[config.mk]
export PLATFORM = asap7
export DESIGN_NAME = kq_hp_dds_spi
export DESIGN_NICKNAME = d
export VERILOG_FILES = /design/src/rtl/kq_hp_dds_spi.sv
export SDC_FILE = /design/constraint.sdc
export NUM_CORES = 1
export LEC_CHECK = 0
export BUFFER_PORTS_ARGS = -buffer_cell BUFx2_ASAP7_75t_R
export CORE_MARGIN = 0.5
export CORE_UTILIZATION = 40
export CORNER = WC
export DETAILED_ROUTE_END_ITERATION = 10
export SYNTH_ARGS = -nofsm -noshare
export SYNTH_HDL_FRONTEND = slang
export SYNTH_SLANG_ARGS = --single-unit
export TNS_END_PERCENT = 20
[constraint.sdc]
# times in ps, capacitances in fF
create_clock -name sys_clk -period 435 [get_ports sys_clk]
set_input_delay 43.5 -clock sys_clk [delete_from_list [all_inputs] [get_ports sys_clk]]
set_output_delay 43.5 -clock sys_clk [all_outputs]
set_load 0.5 [all_outputs]
[src/rtl/kq_hp_dds_spi.sv]
// kq_hp_dds_spi: loads uplink/downlink 48-bit FTWs into two DDS chips over a shared SPI bus.
// Each write is {instruction byte, FTW} MSB first, followed by an IO_UPDATE pulse on the same chip.
module kq_hp_dds_spi #(
  parameter int unsigned CLK_DIV    = 4,
  parameter logic [7:0]  FTW_INSTR  = 8'h01,
  parameter int unsigned IOUP_WIDTH = 8
) (
  input  logic        sys_clk,
  input  logic        rst_n,
  input  logic [47:0] uplink_ftw,
  input  logic        uplink_ftw_vld,
  input  logic [47:0] downlink_ftw,
  input  logic        downlink_ftw_vld,
  output logic        dds_sclk,
  output logic        dds_sdio,
  output logic [1:0]  dds_cs_n,
  output logic [1:0]  dds_io_update,
  output logic        busy,
  output logic        up_done,
  output logic        down_done
);

  // state | meaning
  // IDLE  | bus idle, waiting for a pending word
  // LOAD  | chip select asserted, first bit set up on sdio
  // SHIFT | 56 bits out, sclk high half then low half per bit
  // IOUP  | chip selects released, io_update high on selected chip
  // GAP   | bus spacing; done pulse in the first cycle
  typedef enum logic [2:0] {S_IDLE, S_LOAD, S_SHIFT, S_IOUP, S_GAP} state_t;

  localparam int HC_W = $clog2(CLK_DIV + 1);
  localparam int IU_W = $clog2(IOUP_WIDTH + 1);
  localparam logic [HC_W-1:0] HC_DIV  = HC_W'(CLK_DIV);
  localparam logic [IU_W-1:0] IU_LOAD = IU_W'(IOUP_WIDTH);

  state_t          state;
  logic            up_pend, dn_pend;
  logic [47:0]     up_word, dn_word;
  logic            next_dn, sel_dn;
  logic [55:0]     shift_reg;
  logic [HC_W-1:0] half_cnt;
  logic [5:0]      bit_cnt;
  logic [IU_W-1:0] ioup_cnt;
  logic            pick_dn, half_tc, start;

  always_comb begin
    pick_dn = dn_pend & (~up_pend | next_dn);
    half_tc = (half_cnt == HC_W'(1));
    start   = (up_pend | dn_pend) & ((state == S_IDLE) | ((state == S_GAP) & half_tc));
  end

  // Shift register drains to zero after 56 shifts, so sdio idles low without extra gating.
  assign dds_sdio = shift_reg[55];

  always_ff @(posedge sys_clk) begin
    if (!rst_n) begin
      state         <= S_IDLE;
      up_pend       <= 1'b0;
      dn_pend       <= 1'b0;
      up_word       <= '0;
      dn_word       <= '0;
      next_dn       <= 1'b0;
      sel_dn        <= 1'b0;
      shift_reg     <= '0;
      half_cnt      <= '0;
      bit_cnt       <= '0;
      ioup_cnt      <= '0;
      dds_sclk      <= 1'b0;
      dds_cs_n      <= 2'b11;
      dds_io_update <= 2'b00;
      busy          <= 1'b0;
      up_done       <= 1'b0;
      down_done     <= 1'b0;
    end else begin
      up_done   <= 1'b0;
      down_done <= 1'b0;
      if (start) begin
        state         <= S_LOAD;
        sel_dn        <= pick_dn;
        next_dn       <= ~pick_dn;
        busy          <= 1'b1;
        half_cnt      <= HC_DIV;
        bit_cnt       <= 6'd55;
        dds_sclk      <= 1'b0;
        dds_io_update <= 2'b00;
        dds_cs_n      <= pick_dn ? 2'b01 : 2'b10;
        if (pick_dn) begin
          shift_reg <= {FTW_INSTR, dn_word};
          dn_pend   <= 1'b0;
        end else begin
          shift_reg <= {FTW_INSTR, up_word};
          up_pend   <= 1'b0;
        end
      end else begin
        case (state)
          S_LOAD: begin
            if (half_tc) begin
              state    <= S_SHIFT;
              dds_sclk <= 1'b1;
              half_cnt <= HC_DIV;
            end else begin
              half_cnt <= half_cnt - 1'b1;
            end
          end
          S_SHIFT: begin
            if (!half_tc) begin
              half_cnt <= half_cnt - 1'b1;
            end else if (dds_sclk) begin
              dds_sclk  <= 1'b0;
              shift_reg <= {shift_reg[54:0], 1'b0};
              half_cnt  <= HC_DIV;
            end else if (bit_cnt == 6'd0) begin
              state         <= S_IOUP;
              dds_cs_n      <= 2'b11;
              dds_io_update <= sel_dn ? 2'b10 : 2'b01;
              ioup_cnt      <= IU_LOAD;
            end else begin
              bit_cnt  <= bit_cnt - 1'b1;
              dds_sclk <= 1'b1;
              half_cnt <= HC_DIV;
            end
          end
          S_IOUP: begin
            if (ioup_cnt == IU_W'(1)) begin
              state         <= S_GAP;
              dds_io_update <= 2'b00;
              half_cnt      <= HC_DIV;
              up_done       <= ~sel_dn;
              down_done     <= sel_dn;
            end else begin
              ioup_cnt <= ioup_cnt - 1'b1;
            end
          end
          S_GAP: begin
            if (half_tc) begin
              state <= S_IDLE;
              busy  <= 1'b0;
            end else begin
              half_cnt <= half_cnt - 1'b1;
            end
          end
          default: state <= S_IDLE;
        endcase
      end
      // Capture after the start logic so a same-cycle vld keeps the flag set.
      if (uplink_ftw_vld) begin
        up_word <= uplink_ftw;
        up_pend <= 1'b1;
      end
      if (downlink_ftw_vld) begin
        dn_word <= downlink_ftw;
        dn_pend <= 1'b1;
      end
    end
  end

endmodule

==> impl.org, run 1 <==
** Status
- The flow ran to the end, and the final reports show no timing, DRC or antenna violations.

** Floorplanning
- Pin placement for this block handled ~110 I/O pins.
- The die is about 19 µm tall.
- Effective utilization at floorplan :: 0.4039
- The die is 18.91 µm wide.
- Number of standard-cell rows in the floorplan :: 66
- After floorplanning, the core was sized to cover 317.6 µm².
- The die covers around 360 µm².

** Clock network
- CTS Sinks :: 180
- Latest clock arrival within the worst-skew pair :: roughly 130 ps
- Number of H-tree branching levels :: 4
- Counting along the longest clock path gives a buffer depth of 2.
- Clock-pin slew on the worst setup and hold paths :: ~27 ps
- CTS tree :: done
- Buffers inserted during clock tree synthesis total 17.
- CTS placed an instance of BUFx4 at the clock tree root.

** Drt
- After detailed routing, the average wire length per cell comes to about 1.9 µm.
- DRC :: 0
- For this block, the initial DRC count from the detailed router was approximately 210.
- Routed via count divided by cell count :: 7.000
- Detailed-routing iteration count for the pre-antenna-repair pass :: 4
- Detailed routing inserted a total of 8,743 vias.
- The detail route stage leaves a number of antenna-violating nets equal to 0.
- Summed over all layers, the routed wires come to between 2000 and 2500 µm.

** STA
- After layout, the minimum clock period comes to between 400 and 500 ps.
- Unrepaired setup endpoints after global routing :: false
- After routing, the total negative slack on setup checks comes to 0 ps.
- Final setup vio count :: 0
- The number of pins exceeding their max-slew limit in the final report was 0.
- Achievable clock frequency :: approximately 2400 MHz
- Of the available clock period, the critical path in the final layout requires 0.9621.
- Worst Hold Slack :: roughly 5.6 ps
- Transition time at the pin with the least slew margin :: about 160 ps
- For the final database, setup skew stands at a little under 9 ps.
- Final hold violation count :: 0
- Setup slack closes at 16.50 ps.
- Measured against its own limit, the worst slew margin works out to 0.4958.

** Worst setup path
- Type of element capturing the critical path :: register
- Reg-to-Reg End :: shift_reg[15]
- The worst register-to-register path begins at state[2].
- Worst reg-to-reg path cell count :: 6
- Across all register-to-register paths, the minimum setup slack is ~16 ps.
- Maximum net fanout on the critical path :: 30
- Data arrives at the worst endpoint at 522 ps.
- Data on the critical path is required at its endpoint by between 500 and 600 ps.
- Critical path launch point :: state[2]
- STA classifies the critical path startpoint as a register.
- Critical path class :: register to register

** Cells and area
- The area growth from synthesis to layout is 17.56%.
- In the final layout, the share of cells above drive strength 1 is 0.5739.
- Post-route core utilization :: 0.4748
- Final instance area :: between 150 and 200 µm²
- Antenna diode instance count :: 0
- Number of filler instances in the final layout :: between 1,500 and 2,000
- After the last flow step, the layout net total stands at between 1,000 and 1,500.
- The register with the most flip-flops in the layout has 56 of them.

** Synthesis
- Mapped Cells :: between 900 and 1,000
- Synthesized area :: roughly 130 µm²
- Yosys synthesis warning count :: 1
- #FFs+latches synth :: 180
- When the netlist entered floorplanning its net count stood at slightly above 1,000.
- Dividing the synthesized area by the synthesized cell count gives around 0.14 µm².
- Library cells used by synthesis :: 37
- DFFHQNx1 takes more of the synthesized area than any other cell.
- Of the post-synthesis cell area, the dominant cell type holds 0.4093.
- After synthesis, the cell types taking the most area are DFFHQNx1 (41%), OA211x2 (10%), OA21x2 (9.2%), BUFx2 (9.2%), NAND2x1 (7.2%).
- Sequential area share after synthesis :: 0.4093

** Global route
- For this run, the total global-route usage over all layers was measured as 0.08269.
- Via count of the first global-routing pass :: around 8,300
- Final global-route overflow total :: 0
- Entering global routing, the biggest net connects 55 pins.
- The first global-routing pass estimated 3880 µm of wire.

** Power and ir drop
- Pwr per Cell Area :: around 8700 nW/µm²
- Power share of the sequential group :: 0.386
- IR analysis of the VDD net gives a maximum drop of ~0.003 V.
- Clock network fraction of total power :: 0.274
- In this run the power spent charging and discharging nets is 0.4102 mW.
- Of the total power, the share spent switching nets is 0.3143.
- Comb pwr share :: 0.340
- The analysis attributes to cell leakage a power of approximately 1800 nW.
- The internal power of the cells totals roughly 0.89 mW.

** Min path
- End of the worst hold path :: up_pend
- Worst hold path type :: input port to register
- The worst hold path was traced through 4 stages.
- In this run the most critical hold path is launched from uplink_ftw_vld.

** Placed design
- Worst slack at placement :: about 13 ps
- PortBufs :: approximately 110
- DP HPWL :: 1541 µm
- At the end of routability-driven placement, the weighted congestion stood at ~0.56.
- Summing all placed instances gives a cell area of between 100 and 150 µm².

** Run
- Across the run, the number of max-cap violations was 0.
-- cells in the mapped netlist, drive strengths merged --
cell type / instances
OAI21: 1
OA222: 3
OA21: 116
OR3: 9
OR4: 6
XNOR2: 5
AOI21: 8
AND2: 12
BUF: 185
AO21: 15
AND4: 9
AO221: 2
OR2: 1
INV: 33
NAND2: 109
NOR2: 5
DFFHQN: 180
OA211: 110
AO211: 1
AOI211: 48
OAI22: 48
NAND3: 2
AND5: 1
AOI221: 1
AND3: 8
-- per-stage QoR --
step	power (mW)	instances
after floorplan	0.8874	918
after global placement	0.9333	1020
after detailed placement	0.9338	1020
after CTS	1.306	1247
after global routing	1.345	1249
final	1.305	1249
-- critical path, stage by stage, from the launching register on --
cell and delay [ps]:
DFFHQNx1 88, INVx1 39, OR4x1 86, BUFx4f 67
OA21x2 51, AOI211x1 22, OA21x2 38
-- worst max-delay path by stage --
stage,to,slack [ps]
after floorplan,shift_reg[32],34
after global placement,shift_reg[19],11
after detailed placement,shift_reg[19],13
after CTS,shift_reg[18],4
after global routing,shift_reg[13],2
final,shift_reg[15],16
-- layout make-up --
class	instances	area [µm²]	area share
multi-input cells	520	59.56	0.3950
flip-flops and latches	180	52.49	0.3481
repair buffers	352	27.10	0.1798
well taps	132	3.849	0.02553
clock buffers	26	5.424	0.03597
clock inverters	6	0.7727	0.005125
inverters	33	1.575	0.01044
-- what timing repair did --
action	4_1_cts	5_1_grt
endpoints found under the hold margin	98	0
setup buffers	0	2
hold buffers	195	0
gates resized for setup	0	3
endpoints found under the setup margin	0	18
-- logic make-up (layout without fill, tap and decap cells) --
family,count (synthesis),count (layout),share of synthesized area
xor gates and xnor gates,5,5,0.006367
buffers and inverters,218,417,0.1263
AOI/OAI and AO/OA,353,353,0.3407
and+or+nand+nor,162,162,0.1173
DFF,180,180,0.4093
-- per-layer routing --
layer | GRT usage | up-vias | part of all wire | wire length, µm
M2 | 0.1975 | 4826 | 0.44 | 1037
M4 | 0.01956 | 82 | 0.050 | 118
M6 | 0 | 0 | 0 | 0
M3 | 0.1636 | 290 | 0.49 | 1159
M5 | 0.02206 | 2 | 0.026 | 62
M7 | 0 | - | 0 | 0
M1 | - | 3543 | - | -
-- placed cells by master, fill, tap and decap left out, drive strengths merged, types with 2 or more instances in the layout --
master,count
OA211,110
AND2,12
DFFHQN,180
AND3,8
AOI211,48
XNOR2,5
INV,38
OR4,6
OAI22,48
BUF,378
NOR2,5
NAND3,2
AO21,15
OA222,3
OR3,9
AOI21,8
AND4,9
OA21,116
AO221,2
NAND2,109
-- power groups by stage --
stage	Sequential [mW]	Clock (mW)	Combinational, mW
final	0.503	0.357	0.444
after global routing	0.507	0.371	0.468
after CTS	0.504	0.362	0.441
after detailed placement	0.516	0	0.417
after global placement	0.517	0	0.417
after floorplan	0.512	0	0.375
Note: power is estimated with default switching activity, not from simulation.
==> inputs of run 2 (changes only) <==
--- a/config.mk
+++ b/config.mk
@@ -9,6 +9,7 @@
 export CORE_MARGIN = 0.5
 export CORE_UTILIZATION = 40
 export CORNER = WC
+export CTS_BUF_LIST = BUFx8_ASAP7_75t_R
 export DETAILED_ROUTE_END_ITERATION = 10
 export SYNTH_ARGS = -nofsm -noshare
 export SYNTH_HDL_FRONTEND = slang
==> run 2 against run 1 <==
Net effect:
- sequential share of layout area grew 2.2 points
- sequential cell count is the same
- core utilization shrank 2.8 points
- critical endpoint is now shift_reg[12]
- largest power group unchanged
==> impl.org, run 2 (synthesis results as in run 1) <==
** Placed design
- DP HPWL :: roughly 1500 µm
- Input and output buffers added on the ports amount to roughly 110.
- The congestion estimate from routability-driven global placement came to between 0.5 and 0.6.
- At the placement stage, the worst setup path has a slack of 13.16 ps.
- Counting tap cells, the placed design contains a total of a little over 1,000 instances.

** Clock network
- TritonCTS built the clock tree.
- Clock Root Buffer :: BUFx8
- Buffers inserted during clock tree synthesis total 17.
- The clock reaches the later pin of the worst-skew pair after 94 ps.
- The clock net in this run drives a total of 180 sinks.
- Bufs on Longest Clock Path :: 2
- After clock tree synthesis, the clock-pin slew on the worst setup and hold paths is around 29 ps.
- The H-tree was split into 4 levels.

** STA
- Adding up every negative setup slack in the final design gives 0 ps.
- Of the available clock period, the critical path in the final layout requires 0.9822.
- Minimum clock period :: roughly 430 ps
- At the pin with the least slew margin, the transition time is 157.7 ps.
- Setup slack closes at roughly 7.8 ps.
- Final hold violation count :: 0
- For this run, the top clock speed supported by timing is 2341 MHz.
- The number of pins exceeding their max-slew limit in the final report was 0.
- Tightest slew margin relative to the limit :: 0.5073
- Skew final :: between 7 and 8 ps
- Unrepaired setup endpoints after global routing :: true
- Final setup vio count :: 0

** Drt
- DRC :: 0
- Routed via count divided by cell count :: 7.239
- Post-DR wirelength/cell :: 2.017 µm
- The detailed router finished its first iteration with 170 violations.
- The detail route stage leaves a number of antenna-violating nets equal to 0.
- Detailed-routing iteration count for the pre-antenna-repair pass :: 4
- Routed vias :: roughly 8,300
- The routed design has 2322 µm of wire.

** Cells and area
- Post-layout nets :: 1,106
- Of the cells placed in the final design, the portion with a size suffix greater than 1 is 0.5299.
- Non-filler cells in the finished layout :: 1,151
- Most frequent cells in the layout :: BUFx2 (224), DFFHQNx1 (180), OA21x2 (116), OA211x2 (110), NAND2x1 (106)
- P&R area growth vs syn :: 10.57%
- 0 antenna diodes ended up in the layout.
- Fill cells in the final layout number about 1,500.
- Max reg flops :: 56
- Leading cell type in the layout, fill and taps excluded :: BUFx2

** Worst setup path
- Reg-to-Reg End :: shift_reg[12]
- Critical path class :: register to register
- The worst setup path is launched from a register.
- Biggest cell delay along the critical path :: between 80 and 90 ps
- Counting stages on the worst path, the most repeated cell is OA21x2.
- Arr. time, crit path :: 500 ps
- Of all nets on the critical path, the largest fanout is 30.
- The worst setup path is captured at a register.
- The startpoint identified for the worst register-to-register timing path is state[2].
- Slowest CP cell :: DFFHQNx1
- At the worst endpoint, the required time is ~500 ps.
- Across all register-to-register paths, the minimum setup slack is slightly below 8 ps.
- List of cells traversed by the critical path :: INVx1 > OR4x1 > BUFx3 > OA21x2 > AOI211x1 > OA21x2
- Measured in cells, the most critical reg-to-reg path has a length of 6.

** Power and ir drop
- Clock network fraction of total power :: 0.219
- For this design the static power due to leakage is roughly 1700 nW.
- Pwr per Cell Area :: between 8000 and 9000 nW/µm²
- Power share of the sequential group :: 0.420
- Maximum vdd drop :: ~0.0027 V
- The internal power of the cells totals 0.7937 mW.
- The analysis attributes to net switching a power of roughly 0.4 mW.
- Comb pwr share :: 0.361
- Sw frac :: 0.3355

** Floorplanning
- Die ar. :: approximately 360 µm²
- Effective utilization at floorplan :: 0.4039
- The die is approximately 19 µm wide.
- Row generation in the floorplan step produced between 60 and 70 rows.
- The region available for standard cell placement spans 317.6 µm².
- DIE HEIGHT :: 18.91 µm
- Number of top-level pins :: 109

** Global route
- GR Layer Usage M4 :: 0.01967
- M2 capacity usage during global routing :: 0.1965
- The first global-routing pass estimated approximately 3700 µm of wire.
- Layer with the highest usage after global routing :: M2
- The number of global-route vias before repair came to about 7,700.
- In the global route stage, M3 resource usage came out at 0.1539.
- Global routing finished with a remaining overflow of 0.
- In the global route stage, overall resource usage came out at 0.08016.
- Maximum number of pins on one net before global-route repair :: 55

** Min path
- Worst hold path type :: input port to register
- End of the worst hold path :: up_pend
- The worst hold path was traced through 3 stages.
- The worst hold path begins at uplink_ftw_vld.

** Run
- Across the run, the number of max-cap violations was 0.

** Status
- Outcome :: complete, no violations
run 2: cell count changes in the layout (fill, tap and decap cells not counted), sizes merged:
cell	before	now
INV	38	46
BUF	378	272
run 2: routing by layer:
layer,wire length (µm),part of all wire
M7,0,0
M3,1114,0.48
M6,0,0
M5,59,0.025
M4,116,0.050
M2,1032,0.44
run 2: how the worst max path moves through the flow:
stage	startpoint	endpoint	slack, ps	cells past startpoint
floorplan	half_cnt[1]	shift_reg[32]	34	7
global route	state[2]	shift_reg[13]	-5	6
CTS	half_cnt[2]	shift_reg[18]	7	6
detailed placement	half_cnt[2]	shift_reg[19]	13	6
global placement	half_cnt[2]	shift_reg[19]	11	6
finish	state[2]	shift_reg[12]	8	6
run 2: what timing repair did:
action                                  in CTS  in global routing
hold endpoints to repair                    95                  2
gates resized for setup                      0                  0
endpoints found under the setup margin       0                 16
hold buffers                                95                  2
setup buffers                                0                  2
run 2: final cells by class:
cell class,instances,area (µm²),share of cell area
Multi-Input combinational cell,520,59.56,0.4200
Sequential cell,180,52.49,0.3701
Timing Repair Buffer,254,19.90,0.1403
Tap cell,132,3.849,0.02714
Clock buffer,18,3.149,0.02221
Inverter,33,1.575,0.01110
Clock inverter,14,1.283,0.009048
run 2: critical path: cells and delay by family, from the launching register on:
family | cells | cell delay, ps
buf+inv | 2 | 111
simple gates | 1 | 82
flops | 1 | 88
compound gates | 3 | 117
run 2: power by group through the flow:
stage               registers (mW)  clock network, mW  logic, mW
floorplan                    0.512                  0      0.375
global placement             0.517                  0      0.417
detailed placement           0.516                  0      0.417
CTS                          0.503              0.266      0.430
global route                 0.506              0.274      0.456
finish                       0.503              0.262      0.433
run 2: metrics by stage:
stage	hold slack, ps	instance area (µm²)	utilization	power [mW]
after floorplan	60.70	128.2	-	0.8874
after global placement	89.86	130.0	0.4094	0.9333
after detailed placement	90.23	130.0	0.4094	0.9338
after CTS	0.05268	141.4	0.4452	1.199
after global routing	8.878	141.8	0.4466	1.236
final	12.74	141.8	0.4466	1.197
